[src/rtl/mem_port_arbiter_pkg.sv]
// Shared types for the unified-memory port arbiter: FSM states, owner
// encoding and the all-ones byte-enable mask used by reads.
package mem_arb_pkg;

   typedef enum logic [1:0] {
      ARB_IDLE,
      ARB_REQ,
      ARB_WAIT
   } arb_state_e;

   typedef enum logic {
      OWNER_IF,
      OWNER_DM
   } arb_owner_e;

   localparam int                    BE_MAX_W    = 16;
   localparam logic [BE_MAX_W-1:0]   BE_ALL_ONES = '1;

endpackage

[src/rtl/mem_port_arbiter_if.sv]
// Core-side (fetch/data) and memory-side signals of the arbiter, bundled with
// a slave view for the arbiter and a master view for whoever drives it.
interface mem_port_arbiter_if #(
   parameter int ADDR_W = 32,
   parameter int DATA_W = 32
);
   localparam int BE_W = DATA_W / 8;

   logic              if_req_i;
   logic [ADDR_W-1:0] if_addr_i;
   logic              if_done_o;
   logic [DATA_W-1:0] if_rdata_o;
   logic              dm_req_i;
   logic              dm_we_i;
   logic [ADDR_W-1:0] dm_addr_i;
   logic [DATA_W-1:0] dm_wdata_i;
   logic [BE_W-1:0]   dm_be_i;
   logic              dm_done_o;
   logic [DATA_W-1:0] dm_rdata_o;
   logic              stall_f_o;
   logic              stall_m_o;
   logic              mem_req_o;
   logic              mem_we_o;
   logic [ADDR_W-1:0] mem_addr_o;
   logic [DATA_W-1:0] mem_wdata_o;
   logic [BE_W-1:0]   mem_be_o;
   logic              mem_gnt_i;
   logic              mem_rvalid_i;
   logic [DATA_W-1:0] mem_rdata_i;

   modport slave (
      input  if_req_i, if_addr_i,
      input  dm_req_i, dm_we_i, dm_addr_i, dm_wdata_i, dm_be_i,
      input  mem_gnt_i, mem_rvalid_i, mem_rdata_i,
      output if_done_o, if_rdata_o, dm_done_o, dm_rdata_o,
      output stall_f_o, stall_m_o,
      output mem_req_o, mem_we_o, mem_addr_o, mem_wdata_o, mem_be_o
   );

   modport master (
      output if_req_i, if_addr_i,
      output dm_req_i, dm_we_i, dm_addr_i, dm_wdata_i, dm_be_i,
      output mem_gnt_i, mem_rvalid_i, mem_rdata_i,
      input  if_done_o, if_rdata_o, dm_done_o, dm_rdata_o,
      input  stall_f_o, stall_m_o,
      input  mem_req_o, mem_we_o, mem_addr_o, mem_wdata_o, mem_be_o
   );

endinterface

[src/rtl/mem_port_arbiter_pick.sv]
// Fixed data-over-fetch priority pick with a saturating starvation counter
// that hands the slot to fetch after STARVE_MAX consecutive data wins.
module mem_arb_pick
   import mem_arb_pkg::*;
#(
   parameter int STARVE_MAX = 4,
   parameter int CNT_W      = 3
) (
   input  logic clk_i,
   input  logic rst_n_i,
   input  logic arb_i,
   input  logic if_req_i,
   input  logic dm_req_i,
   output logic grant_if_o,
   output logic grant_dm_o
);

   logic [CNT_W-1:0] r_starve_cnt;
   logic             w_starved;

   assign w_starved  = (r_starve_cnt == CNT_W'(STARVE_MAX));
   assign grant_if_o = arb_i && if_req_i && (!dm_req_i || w_starved);
   assign grant_dm_o = arb_i && dm_req_i && !grant_if_o;

   // Counter only moves on arbitration cycles; a fetch win or an idle fetch clears it.
   always_ff @(posedge clk_i or negedge rst_n_i) begin
      if (!rst_n_i) begin
         r_starve_cnt <= '0;
      end else if (arb_i) begin
         if (grant_if_o || !if_req_i) begin
            r_starve_cnt <= '0;
         end else if (grant_dm_o && !w_starved) begin
            r_starve_cnt <= r_starve_cnt + 1'b1;
         end
      end
   end

endmodule

[src/rtl/mem_port_arbiter.sv]
// Shares one single-port memory between fetch and data access, one
// transaction at a time, with combinational done/stall back to the pipeline.
module mem_port_arbiter
   import mem_arb_pkg::*;
#(
   parameter int ADDR_W     = 32,
   parameter int DATA_W     = 32,
   parameter int STARVE_MAX = 4,
   parameter int CNT_W      = 3
) (
   input  logic                clk_i,
   input  logic                rst_n_i,
   mem_port_arbiter_if.slave   bus
);

   localparam int BE_W = DATA_W / 8;

   arb_state_e          r_state;
   arb_owner_e          r_owner;
   logic                r_mem_req;
   logic                r_mem_we;
   logic [ADDR_W-1:0]   r_mem_addr;
   logic [DATA_W-1:0]   r_mem_wdata;
   logic [BE_W-1:0]     r_mem_be;

   logic                w_arb;
   logic                w_grant_if;
   logic                w_grant_dm;
   logic                w_complete;
   logic [BE_W-1:0]     w_be_ones;

   assign w_arb     = (r_state == ARB_IDLE);
   assign w_be_ones = BE_ALL_ONES[BE_W-1:0];

   mem_arb_pick #(
      .STARVE_MAX (STARVE_MAX),
      .CNT_W      (CNT_W)
   ) u_pick (
      .clk_i      (clk_i),
      .rst_n_i    (rst_n_i),
      .arb_i      (w_arb),
      .if_req_i   (bus.if_req_i),
      .dm_req_i   (bus.dm_req_i),
      .grant_if_o (w_grant_if),
      .grant_dm_o (w_grant_dm)
   );

   // A grant accompanied by rvalid completes straight out of REQ.
   assign w_complete = ((r_state == ARB_REQ) && bus.mem_gnt_i && bus.mem_rvalid_i) ||
                       ((r_state == ARB_WAIT) && bus.mem_rvalid_i);

   assign bus.if_done_o  = w_complete && (r_owner == OWNER_IF);
   assign bus.dm_done_o  = w_complete && (r_owner == OWNER_DM);
   assign bus.if_rdata_o = bus.mem_rdata_i;
   assign bus.dm_rdata_o = bus.mem_rdata_i;
   assign bus.stall_f_o  = bus.if_req_i && !bus.if_done_o;
   assign bus.stall_m_o  = bus.dm_req_i && !bus.dm_done_o;

   assign bus.mem_req_o   = r_mem_req;
   assign bus.mem_we_o    = r_mem_we;
   assign bus.mem_addr_o  = r_mem_addr;
   assign bus.mem_wdata_o = r_mem_wdata;
   assign bus.mem_be_o    = r_mem_be;

   always_ff @(posedge clk_i or negedge rst_n_i) begin
      if (!rst_n_i) begin
         r_state     <= ARB_IDLE;
         r_owner     <= OWNER_DM;
         r_mem_req   <= 1'b0;
         r_mem_we    <= 1'b0;
         r_mem_addr  <= '0;
         r_mem_wdata <= '0;
         r_mem_be    <= '0;
      end else begin
         unique case (r_state)
            ARB_IDLE: begin
               if (w_grant_dm) begin
                  r_state     <= ARB_REQ;
                  r_owner     <= OWNER_DM;
                  r_mem_req   <= 1'b1;
                  r_mem_we    <= bus.dm_we_i;
                  r_mem_addr  <= bus.dm_addr_i;
                  r_mem_wdata <= bus.dm_wdata_i;
                  r_mem_be    <= bus.dm_we_i ? bus.dm_be_i : w_be_ones;
               end else if (w_grant_if) begin
                  r_state     <= ARB_REQ;
                  r_owner     <= OWNER_IF;
                  r_mem_req   <= 1'b1;
                  r_mem_we    <= 1'b0;
                  r_mem_addr  <= bus.if_addr_i;
                  r_mem_wdata <= '0;
                  r_mem_be    <= w_be_ones;
               end
            end
            ARB_REQ: begin
               if (bus.mem_gnt_i) begin
                  r_mem_req <= 1'b0;
                  r_state   <= bus.mem_rvalid_i ? ARB_IDLE : ARB_WAIT;
               end
            end
            ARB_WAIT: begin
               if (bus.mem_rvalid_i) begin
                  r_state <= ARB_IDLE;
               end
            end
            default: r_state <= ARB_IDLE;
         endcase
      end
   end

endmodule

[src/flat_wrapper.sv]
// flat-port wrapper written by rule: the top's interface ports become plain ports
module mem_port_arbiter_flat import mem_arb_pkg::*;
#(
   parameter int ADDR_W     = 32,
   parameter int DATA_W     = 32,
   parameter int STARVE_MAX = 4,
   parameter int CNT_W      = 3
)
  (clk_i, rst_n_i, bus_if_req_i, bus_if_addr_i, bus_dm_req_i, bus_dm_we_i, bus_dm_addr_i, bus_dm_wdata_i, bus_dm_be_i, bus_mem_gnt_i, bus_mem_rvalid_i, bus_mem_rdata_i, bus_if_done_o, bus_if_rdata_o, bus_dm_done_o, bus_dm_rdata_o, bus_stall_f_o, bus_stall_m_o, bus_mem_req_o, bus_mem_we_o, bus_mem_addr_o, bus_mem_wdata_o, bus_mem_be_o);
  mem_port_arbiter_if #(.ADDR_W(ADDR_W), .DATA_W(DATA_W)) bus_i ();
  input  logic clk_i;
  input  logic rst_n_i;
  input wire logic [$bits(bus_i.if_req_i)-1:0] bus_if_req_i;
  input wire logic [$bits(bus_i.if_addr_i)-1:0] bus_if_addr_i;
  input wire logic [$bits(bus_i.dm_req_i)-1:0] bus_dm_req_i;
  input wire logic [$bits(bus_i.dm_we_i)-1:0] bus_dm_we_i;
  input wire logic [$bits(bus_i.dm_addr_i)-1:0] bus_dm_addr_i;
  input wire logic [$bits(bus_i.dm_wdata_i)-1:0] bus_dm_wdata_i;
  input wire logic [$bits(bus_i.dm_be_i)-1:0] bus_dm_be_i;
  input wire logic [$bits(bus_i.mem_gnt_i)-1:0] bus_mem_gnt_i;
  input wire logic [$bits(bus_i.mem_rvalid_i)-1:0] bus_mem_rvalid_i;
  input wire logic [$bits(bus_i.mem_rdata_i)-1:0] bus_mem_rdata_i;
  output wire logic [$bits(bus_i.if_done_o)-1:0] bus_if_done_o;
  output wire logic [$bits(bus_i.if_rdata_o)-1:0] bus_if_rdata_o;
  output wire logic [$bits(bus_i.dm_done_o)-1:0] bus_dm_done_o;
  output wire logic [$bits(bus_i.dm_rdata_o)-1:0] bus_dm_rdata_o;
  output wire logic [$bits(bus_i.stall_f_o)-1:0] bus_stall_f_o;
  output wire logic [$bits(bus_i.stall_m_o)-1:0] bus_stall_m_o;
  output wire logic [$bits(bus_i.mem_req_o)-1:0] bus_mem_req_o;
  output wire logic [$bits(bus_i.mem_we_o)-1:0] bus_mem_we_o;
  output wire logic [$bits(bus_i.mem_addr_o)-1:0] bus_mem_addr_o;
  output wire logic [$bits(bus_i.mem_wdata_o)-1:0] bus_mem_wdata_o;
  output wire logic [$bits(bus_i.mem_be_o)-1:0] bus_mem_be_o;
  assign bus_i.if_req_i = bus_if_req_i;
  assign bus_i.if_addr_i = bus_if_addr_i;
  assign bus_i.dm_req_i = bus_dm_req_i;
  assign bus_i.dm_we_i = bus_dm_we_i;
  assign bus_i.dm_addr_i = bus_dm_addr_i;
  assign bus_i.dm_wdata_i = bus_dm_wdata_i;
  assign bus_i.dm_be_i = bus_dm_be_i;
  assign bus_i.mem_gnt_i = bus_mem_gnt_i;
  assign bus_i.mem_rvalid_i = bus_mem_rvalid_i;
  assign bus_i.mem_rdata_i = bus_mem_rdata_i;
  assign bus_if_done_o = bus_i.if_done_o;
  assign bus_if_rdata_o = bus_i.if_rdata_o;
  assign bus_dm_done_o = bus_i.dm_done_o;
  assign bus_dm_rdata_o = bus_i.dm_rdata_o;
  assign bus_stall_f_o = bus_i.stall_f_o;
  assign bus_stall_m_o = bus_i.stall_m_o;
  assign bus_mem_req_o = bus_i.mem_req_o;
  assign bus_mem_we_o = bus_i.mem_we_o;
  assign bus_mem_addr_o = bus_i.mem_addr_o;
  assign bus_mem_wdata_o = bus_i.mem_wdata_o;
  assign bus_mem_be_o = bus_i.mem_be_o;
  mem_port_arbiter #(.ADDR_W(ADDR_W), .DATA_W(DATA_W), .STARVE_MAX(STARVE_MAX), .CNT_W(CNT_W)) u_core (.clk_i(clk_i), .rst_n_i(rst_n_i), .bus(bus_i));
endmodule
[config.mk]
export PLATFORM = asap7
export DESIGN_NAME = mem_port_arbiter_flat
export DESIGN_NICKNAME = d
export VERILOG_FILES = /design/src/rtl/mem_port_arbiter_pkg.sv /design/src/rtl/mem_port_arbiter_if.sv /design/src/rtl/mem_port_arbiter_pick.sv /design/src/rtl/mem_port_arbiter.sv /design/src/flat_wrapper.sv
export SDC_FILE = /design/constraint.sdc
export NUM_CORES = 1
export LEC_CHECK = 0
export BUFFER_PORTS_ARGS = -buffer_cell BUFx4_ASAP7_75t_R
export CAP_MARGIN = 20
export CORE_MARGIN = 1
export CORE_UTILIZATION = 49
export CORNER = BC
export DETAILED_ROUTE_END_ITERATION = 6
export PLACE_DENSITY = 0.92
export SLEW_MARGIN = 20
export SYNTH_ARGS = -nofsm -noshare
export SYNTH_HDL_FRONTEND = slang
export SYNTH_SLANG_ARGS = --single-unit
[constraint.sdc]
# times in ps, capacitances in fF
create_clock -name clk_i -period 280 [get_ports clk_i]
set_input_delay 0 -clock clk_i [delete_from_list [all_inputs] [get_ports clk_i]]
set_output_delay 0 -clock clk_i [all_outputs]
set_load 10 [all_outputs]
==> metrics.md, run 1 <==
| Metric | Value |
|---|---|
| Outcome | `completed` |
| Post-synthesis sequential element count | `76` |
| Fmax | `4120 MHz` |
| Minimum clock period | `243 ps` |
| Final #Nets | `929` |
| XOR/XNOR Fraction of Synth Area | `0.277%` |
| Worst hold path class | `input port to primary output` |
| Most common cell after layout, fill and taps aside | `BUFx2` |
| Simple-Gate Fraction of Synth Area | `12.6%` |
| CTS Hold Bufs | `137` |
| Clk pin slew, worst setup/hold paths | `17 ps` |
| Cell area after synthesis | `57.8 um2` |
| Final TNS setup | `0 ps` |
| Share of cells above drive strength 1 | `59.2%` |
| Total CTS buffers | `9` |
| Port buffer count | `180` |
| Vias/cell | `6.35` |
| Residual DRC | `0` |
| Avg Synthesized Cell Area | `0.139 um2` |
| Synth Instances | `416` |
| Worst Setup Start Kind | `flip-flop` |
| Max Slew Vio Count | `0` |
| Static leakage | `47.6 nW` |
| Root Buffer | `BUFx4` |
| Yosys top cell area share | `49.8%` |
| Internal power | `1.65 mW` |
| Starting density of the core | `50.8%` |
| Chip Width | `12.9 um` |
| Skew final | `2.61 ps` |
| PD cells | `32,900 nW/um2` |
| Clk buf depth | `2` |
| Final hold vios | `0` |
| First-pass GRT wire length | `2490 um` |
| IO Count | `277` |
| Peak supply drop | `18.2 mV` |
| Core ar. | `114 um2` |
| Die Y | `12.9 um` |
| Total power | `3.00 mW` |
| Slew HR | `25.4%` |
| HPWL Detailed | `1060 um` |
| RSZ-0062 raised after global routing | `false` |
| Die ar. | `165 um2` |
| Switching part of the total power | `45.1%` |
| Final Cycle Share | `86.8%` |
| Gpl congestion | `0.548` |
| Adder-Cell Fraction of Synth Area | `0%` |
| Compound-Gate Fraction of Synth Area | `18.6%` |
| CTS tree | `built` |
| Layout fillers | `448` |
| Clk pwr share | `9.5%` |
| Setup Viol. Count Final | `0` |
| Highest-count cells in the layout ignoring fill and taps | `196 x BUFx2, 189 x BUFx4, 83 x INVx1, 76 x DFFASRHQNx1, 76 x TIEHIx1` |
| Routed WL per cell | `1.99 um` |
| Largest family of logic cells by synthesized area | `buffers and inverters` |
| Area after DPL | `75.1 um2` |
| Number of global-route vias before repair | `5,140` |
| Initial DRC count | `68` |
| Post-route cell area | `91.1 um2` |
| Largest net degree at the start of global routing | `73` |
| Seq pwr share | `25.1%` |
| CP Max Fanout | `22` |
| First drt pass iteration count | `4` |
| Setup crit end kind | `flip-flop` |
| Grt total ovfl | `0` |
| Post-CTS setup buffers | `0` |
| Synthesis-to-layout area growth | `57.6%` |
| Seq/Total Area, Yosys | `49.8%` |
| Via count | `5,546` |
| Setup Crit Path Kind | `flip-flop to flip-flop` |
| YS warnings | `1` |
| Clock Latency Late Sink | `46 ps` |
| Combinational power share | `65.4%` |
| Yosys cell types | `28` |
| Max-capacitance violation count | `0` |
| ANT nets after route | `0` |
| Routed Wire Length | `1730 um` |
| Arr. time, crit path | `276 ps` |
| Site Rows | `39` |
| NetSw | `1.35 mW` |
| Global Route Usage Sum | `11.8%` |
| Synth area leaders | `DFFASRHQNx1 50%, BUFx2 10%, OR3x1 10%` |
| Slew @ Worst Pin | `239 ps` |
| H-Tree Depth | `3` |
| Ant diodes | `0` |
| CTS resizes | `0` |
| Sink Count | `76` |
| Post-synth top area cell | `DFFASRHQNx1` |
| CP Data Required Time | `313 ps` |
==> synthesized netlist by cell type <==
| cell type | n |
|---|---|
| INVx1 | 83 |
| BUFx3 | 1 |
| AO21x1 | 4 |
| AOI22x1 | 4 |
| AND2x2 | 3 |
| AO32x1 | 1 |
| NOR2x1 | 2 |
| AND4x1 | 2 |
| NAND2x2 | 1 |
| TIEHIx1 | 1 |
| AO21x2 | 1 |
| BUFx4f | 4 |
| XOR2x2 | 1 |
| DFFASRHQNx1 | 76 |
| OA211x2 | 35 |
| BUFx6f | 4 |
| AO22x1 | 3 |
| BUFx2 | 82 |
| NAND3x1 | 1 |
| OA21x2 | 3 |
| NAND2x1 | 2 |
| AO22x2 | 29 |
| OA31x2 | 1 |
| AO31x2 | 1 |
| OR3x1 | 66 |
| AND2x4 | 1 |
| AND3x1 | 3 |
| OAI21x1 | 1 |
==> per-layer routing <==
metal	share of wire, %	wire length, um	GRT usage [%]	up-vias
M1	-	-	-	1980
M5	8.9	155	7.36	40
M6	0.69	12	0.989	0
M2	27	469	22.2	2853
M7	0	0	0	-
M4	11	186	3.17	193
M3	52	909	24.8	480
==> power by group through the flow <==
stage	registers (mW)	logic (mW)	clock network, mW
6_report	0.753	1.96	0.286
5_1_grt	0.760	2.01	0.300
4_1_cts	0.749	1.82	0.289
3_5_place_dp	0.760	1.68	0
3_3_place_gp	0.755	1.66	0
2_1_floorplan	0.743	1.37	0
==> cell families after synthesis <==
kind of cell    after synthesis
buf+inv                     174
xor+xnor                      1
flops                        76
compound gates               83
other cells                   1
simple gates                 81
==> per-stage QoR <==
step | instances | util (%) | hold WS, ps | setup WS, ps
CTS | 815 | 76.4 | -7.01 | 47.6
finish | 873 | 80.1 | 0.237 | 37.0
global route | 873 | 80.1 | 0.0879 | 36.4
floorplan | 491 | - | -25.8 | 92.9
global placement | 662 | 66.0 | 0.297 | 66.2
detailed placement | 662 | 66.0 | 0.297 | 60.5
==> critical path: stages (launching register included) <==
cell         delay (ps)
DFFASRHQNx1          64
AND3x1               27
OA31x2               45
BUFx3                35
OR3x1                17
OA211x2              20
BUFx2                14
==> final timing paths <==
| check | startpoint | to | slack, ps | depth (start not counted) |
|---|---|---|---|---|
| worst max-delay path | u_core.r_state[0] | u_core.bus.mem_addr_o[29] | 37 | 6 |
| worst min-delay path | bus_mem_rdata_i[21] | bus_dm_rdata_o[21] | 0.2 | 0 |
| worst max register to register | u_core.r_state[0] | u_core.bus.mem_addr_o[29] | 37 | 6 |
| worst min register to register | u_core.bus.mem_req_o | u_core.bus.mem_req_o | 39 | 1 |
| max in group asynchronous | rst_n_i | u_core.bus.mem_wdata_o[3] | 178 | 5 |
| min in group asynchronous | rst_n_i | u_core.bus.mem_wdata_o[1] | 5 | 5 |
==> registers in the layout, summed over array words and instances (netlist names) <==
name and cells:
u_core.bus.mem_addr_o 32, u_core.bus.mem_be_o 4, u_core.bus.mem_req_o 1, u_core.bus.mem_wdata_o 32
u_core.bus.mem_we_o 1, u_core.r_owner 1, u_core.r_state 2, u_core.u_pick.r_starve_cnt 3
==> area by class of cell <==
cell class | instances | area [um2] | area share (%)
repair buffers | 379 | 33.1 | 36.3
flip-flops and latches | 76 | 28.8 | 31.6
multi-input cells | 165 | 18.2 | 20.0
inverters | 83 | 3.63 | 3.99
tie cells | 76 | 3.32 | 3.65
well taps | 78 | 2.27 | 2.50
clock buffers | 13 | 1.57 | 1.73
clock inverters | 3 | 0.219 | 0.240
Power figures use the tool's default switching activity.
==> run 2, diff against run 1 <==
--- a/config.mk
+++ b/config.mk
@@ -7,8 +7,10 @@
 export LEC_CHECK = 0
 export BUFFER_PORTS_ARGS = -buffer_cell BUFx4_ASAP7_75t_R
 export CAP_MARGIN = 20
+export CELL_PAD_IN_SITES_DETAIL_PLACEMENT = 1
+export CELL_PAD_IN_SITES_GLOBAL_PLACEMENT = 1
 export CORE_MARGIN = 1
-export CORE_UTILIZATION = 49
+export CORE_UTILIZATION = 36
 export CORNER = BC
 export DETAILED_ROUTE_END_ITERATION = 6
 export PLACE_DENSITY = 0.92
==> metrics.md, run 2 (synthesis gave the netlist of run 1 again) <==
| Metric | Value |
|---|---|
| Outcome | `completed` |
| CTS tree | `built` |
| HPWL Detailed | `1220 um` |
| Root Buffer | `BUFx4` |
| Via count | `5,544` |
| Final Cycle Share | `82.4%` |
| Slew @ Worst Pin | `253 ps` |
| Minimum clock period | `231 ps` |
| Final TNS setup | `0 ps` |
| Slowest cell on crit path | `DFFASRHQNx1` |
| Chip Width | `14.7 um` |
| Routed WL per cell | `2.26 um` |
| Number of global-route vias before repair | `5,384` |
| Worst Setup Start Kind | `flip-flop` |
| Grt total ovfl | `0` |
| Starting density of the core | `36.8%` |
| First-pass GRT wire length | `2810 um` |
| GR Util M2 | `17.9%` |
| ANT nets after route | `0` |
| Die ar. | `215 um2` |
| Layout fillers | `1,209` |
| PD cells | `33,300 nW/um2` |
| Total CTS buffers | `9` |
| Peak supply drop | `7.10 mV` |
| Fmax | `4340 MHz` |
| First drt pass iteration count | `4` |
| Initial DRC count | `90` |
| Port buffer count | `180` |
| Setup Viol. Count Final | `0` |
| IO Count | `277` |
| Largest net degree at the start of global routing | `69` |
| CP Cell Sequence | `NAND2x2, AO21x2, BUFx3, AO22x2, BUFx2` |
| Sink Count | `76` |
| Clk buf depth | `2` |
| Share of cells above drive strength 1 | `59.3%` |
| Setup crit end kind | `flip-flop` |
| Max-capacitance violation count | `0` |
| Final hold slack | `0.301 ps` |
| M3 Track Usage GR | `23.8%` |
| Top Usage Layer GRT | `M3` |
| Slew HR | `20.8%` |
| Core ar. | `157 um2` |
| Final hold vios | `0` |
| Highest-count cells in the layout ignoring fill and taps | `195 x BUFx2, 189 x BUFx4, 83 x INVx1, 76 x DFFASRHQNx1, 76 x TIEHIx1` |
| Post-CTS setup buffers | `0` |
| Clock Latency Late Sink | `47 ps` |
| Global Route Usage Sum | `10.7%` |
| Routed Wire Length | `2010 um` |
| Max Slew Vio Count | `0` |
| Static leakage | `48.1 nW` |
| Skew final | `2.92 ps` |
| Most common cell after layout, fill and taps aside | `BUFx2` |
| RSZ-0062 raised after global routing | `false` |
| Vias/cell | `6.24` |
| Critical path's largest stage delay | `63 ps` |
| CTS resizes | `0` |
| CP Max Fanout | `32` |
| Site Rows | `46` |
| Clk pin slew, worst setup/hold paths | `18 ps` |
| Ant diodes | `0` |
| Arr. time, crit path | `265 ps` |
| Residual DRC | `0` |
| CP Data Required Time | `314 ps` |
| Setup Crit Path Kind | `flip-flop to flip-flop` |
| Die Y | `14.7 um` |
| Worst hold path class | `input port to primary output` |
| Gpl congestion | `0.578` |
| Final #Nets | `931` |
| H-Tree Depth | `3` |
| Synthesis-to-layout area growth | `59.2%` |
| M4 Usage GRT | `3.57%` |
==> run 2: cell count changes in the layout (fill, tap and decap cells not counted) <==
| cell | delta |
|---|---|
| BUFx6f | +1 |
| BUFx3 | +1 |
| BUFx12 | +1 |
| BUFx2 | -1 |
| INVx3 | -1 |
| BUFx8 | +1 |
==> run 2: power by group <==
part / leakage, nW / internal [mW] / switching [mW]
logic: 37.5 / 0.840 / 1.15
registers: 8.90 / 0.671 / 0.0849
clock network: 1.70 / 0.176 / 0.148
==> run 2: metrics by stage <==
step | setup slack, ps | std cells | power (mW) | utilization [%] | cell area (um2)
final | 49.4 | 889 | 3.06 | 58.6 | 92.0
after detailed placement | 72.9 | 678 | 2.46 | 48.2 | 75.7
after global placement | 75.6 | 678 | 2.43 | 48.2 | 75.7
after floorplan | 92.9 | 491 | 2.12 | - | 61.1
after global routing | 44.3 | 889 | 3.14 | 58.6 | 92.0
after CTS | 57.2 | 835 | 2.93 | 56.1 | 88.0
==> run 2: critical path: cells and delay by family, from the launching register on <==
family	cells	cell delay (ps)
flops	1	63
compound gates	2	61
buf+inv	2	54
simple gates	1	21
==> run 2: cell type report <==
| type | count | area [um2] | share of cell area, % |
|---|---|---|---|
| Tap cell | 92 | 2.68 | 2.92 |
| Clock inverter | 2 | 0.146 | 0.159 |
| Timing Repair Buffer | 381 | 33.3 | 36.2 |
| Sequential cell | 76 | 28.8 | 31.3 |
| Tie cell | 76 | 3.32 | 3.61 |
| Inverter | 83 | 3.63 | 3.95 |
| Clock buffer | 14 | 1.91 | 2.08 |
| Multi-Input combinational cell | 165 | 18.2 | 19.8 |
==> run 2: per-layer routing <==
layer / vias up / routed length, um
M7: - / 0
M6: 0 / 5
M5: 27 / 163
M4: 210 / 172
M3: 375 / 1100
M2: 2948 / 566
M1: 1984 / -
==> run 2: worst paths after layout <==
check                      cells past startpoint                  from                    endpoint  slack (ps)
setup / recovery                               5     u_core.r_state[1]  u_core.bus.mem_wdata_o[22]          49
hold / removal                                 0   bus_mem_rdata_i[18]          bus_dm_rdata_o[18]         0.3
setup reg to reg                               5     u_core.r_state[1]  u_core.bus.mem_wdata_o[22]          49
hold reg to reg                                1  u_core.bus.mem_req_o        u_core.bus.mem_req_o          41
max in group asynchronous                      5               rst_n_i   u_core.bus.mem_wdata_o[7]         178
min in group asynchronous                      5               rst_n_i              u_core.r_owner           5
==> run 2: timing repair <==
item                                   CTS  global route
setup endpoints to repair                0             0
endpoints found under the hold margin  149            27
hold buffers                           141            54
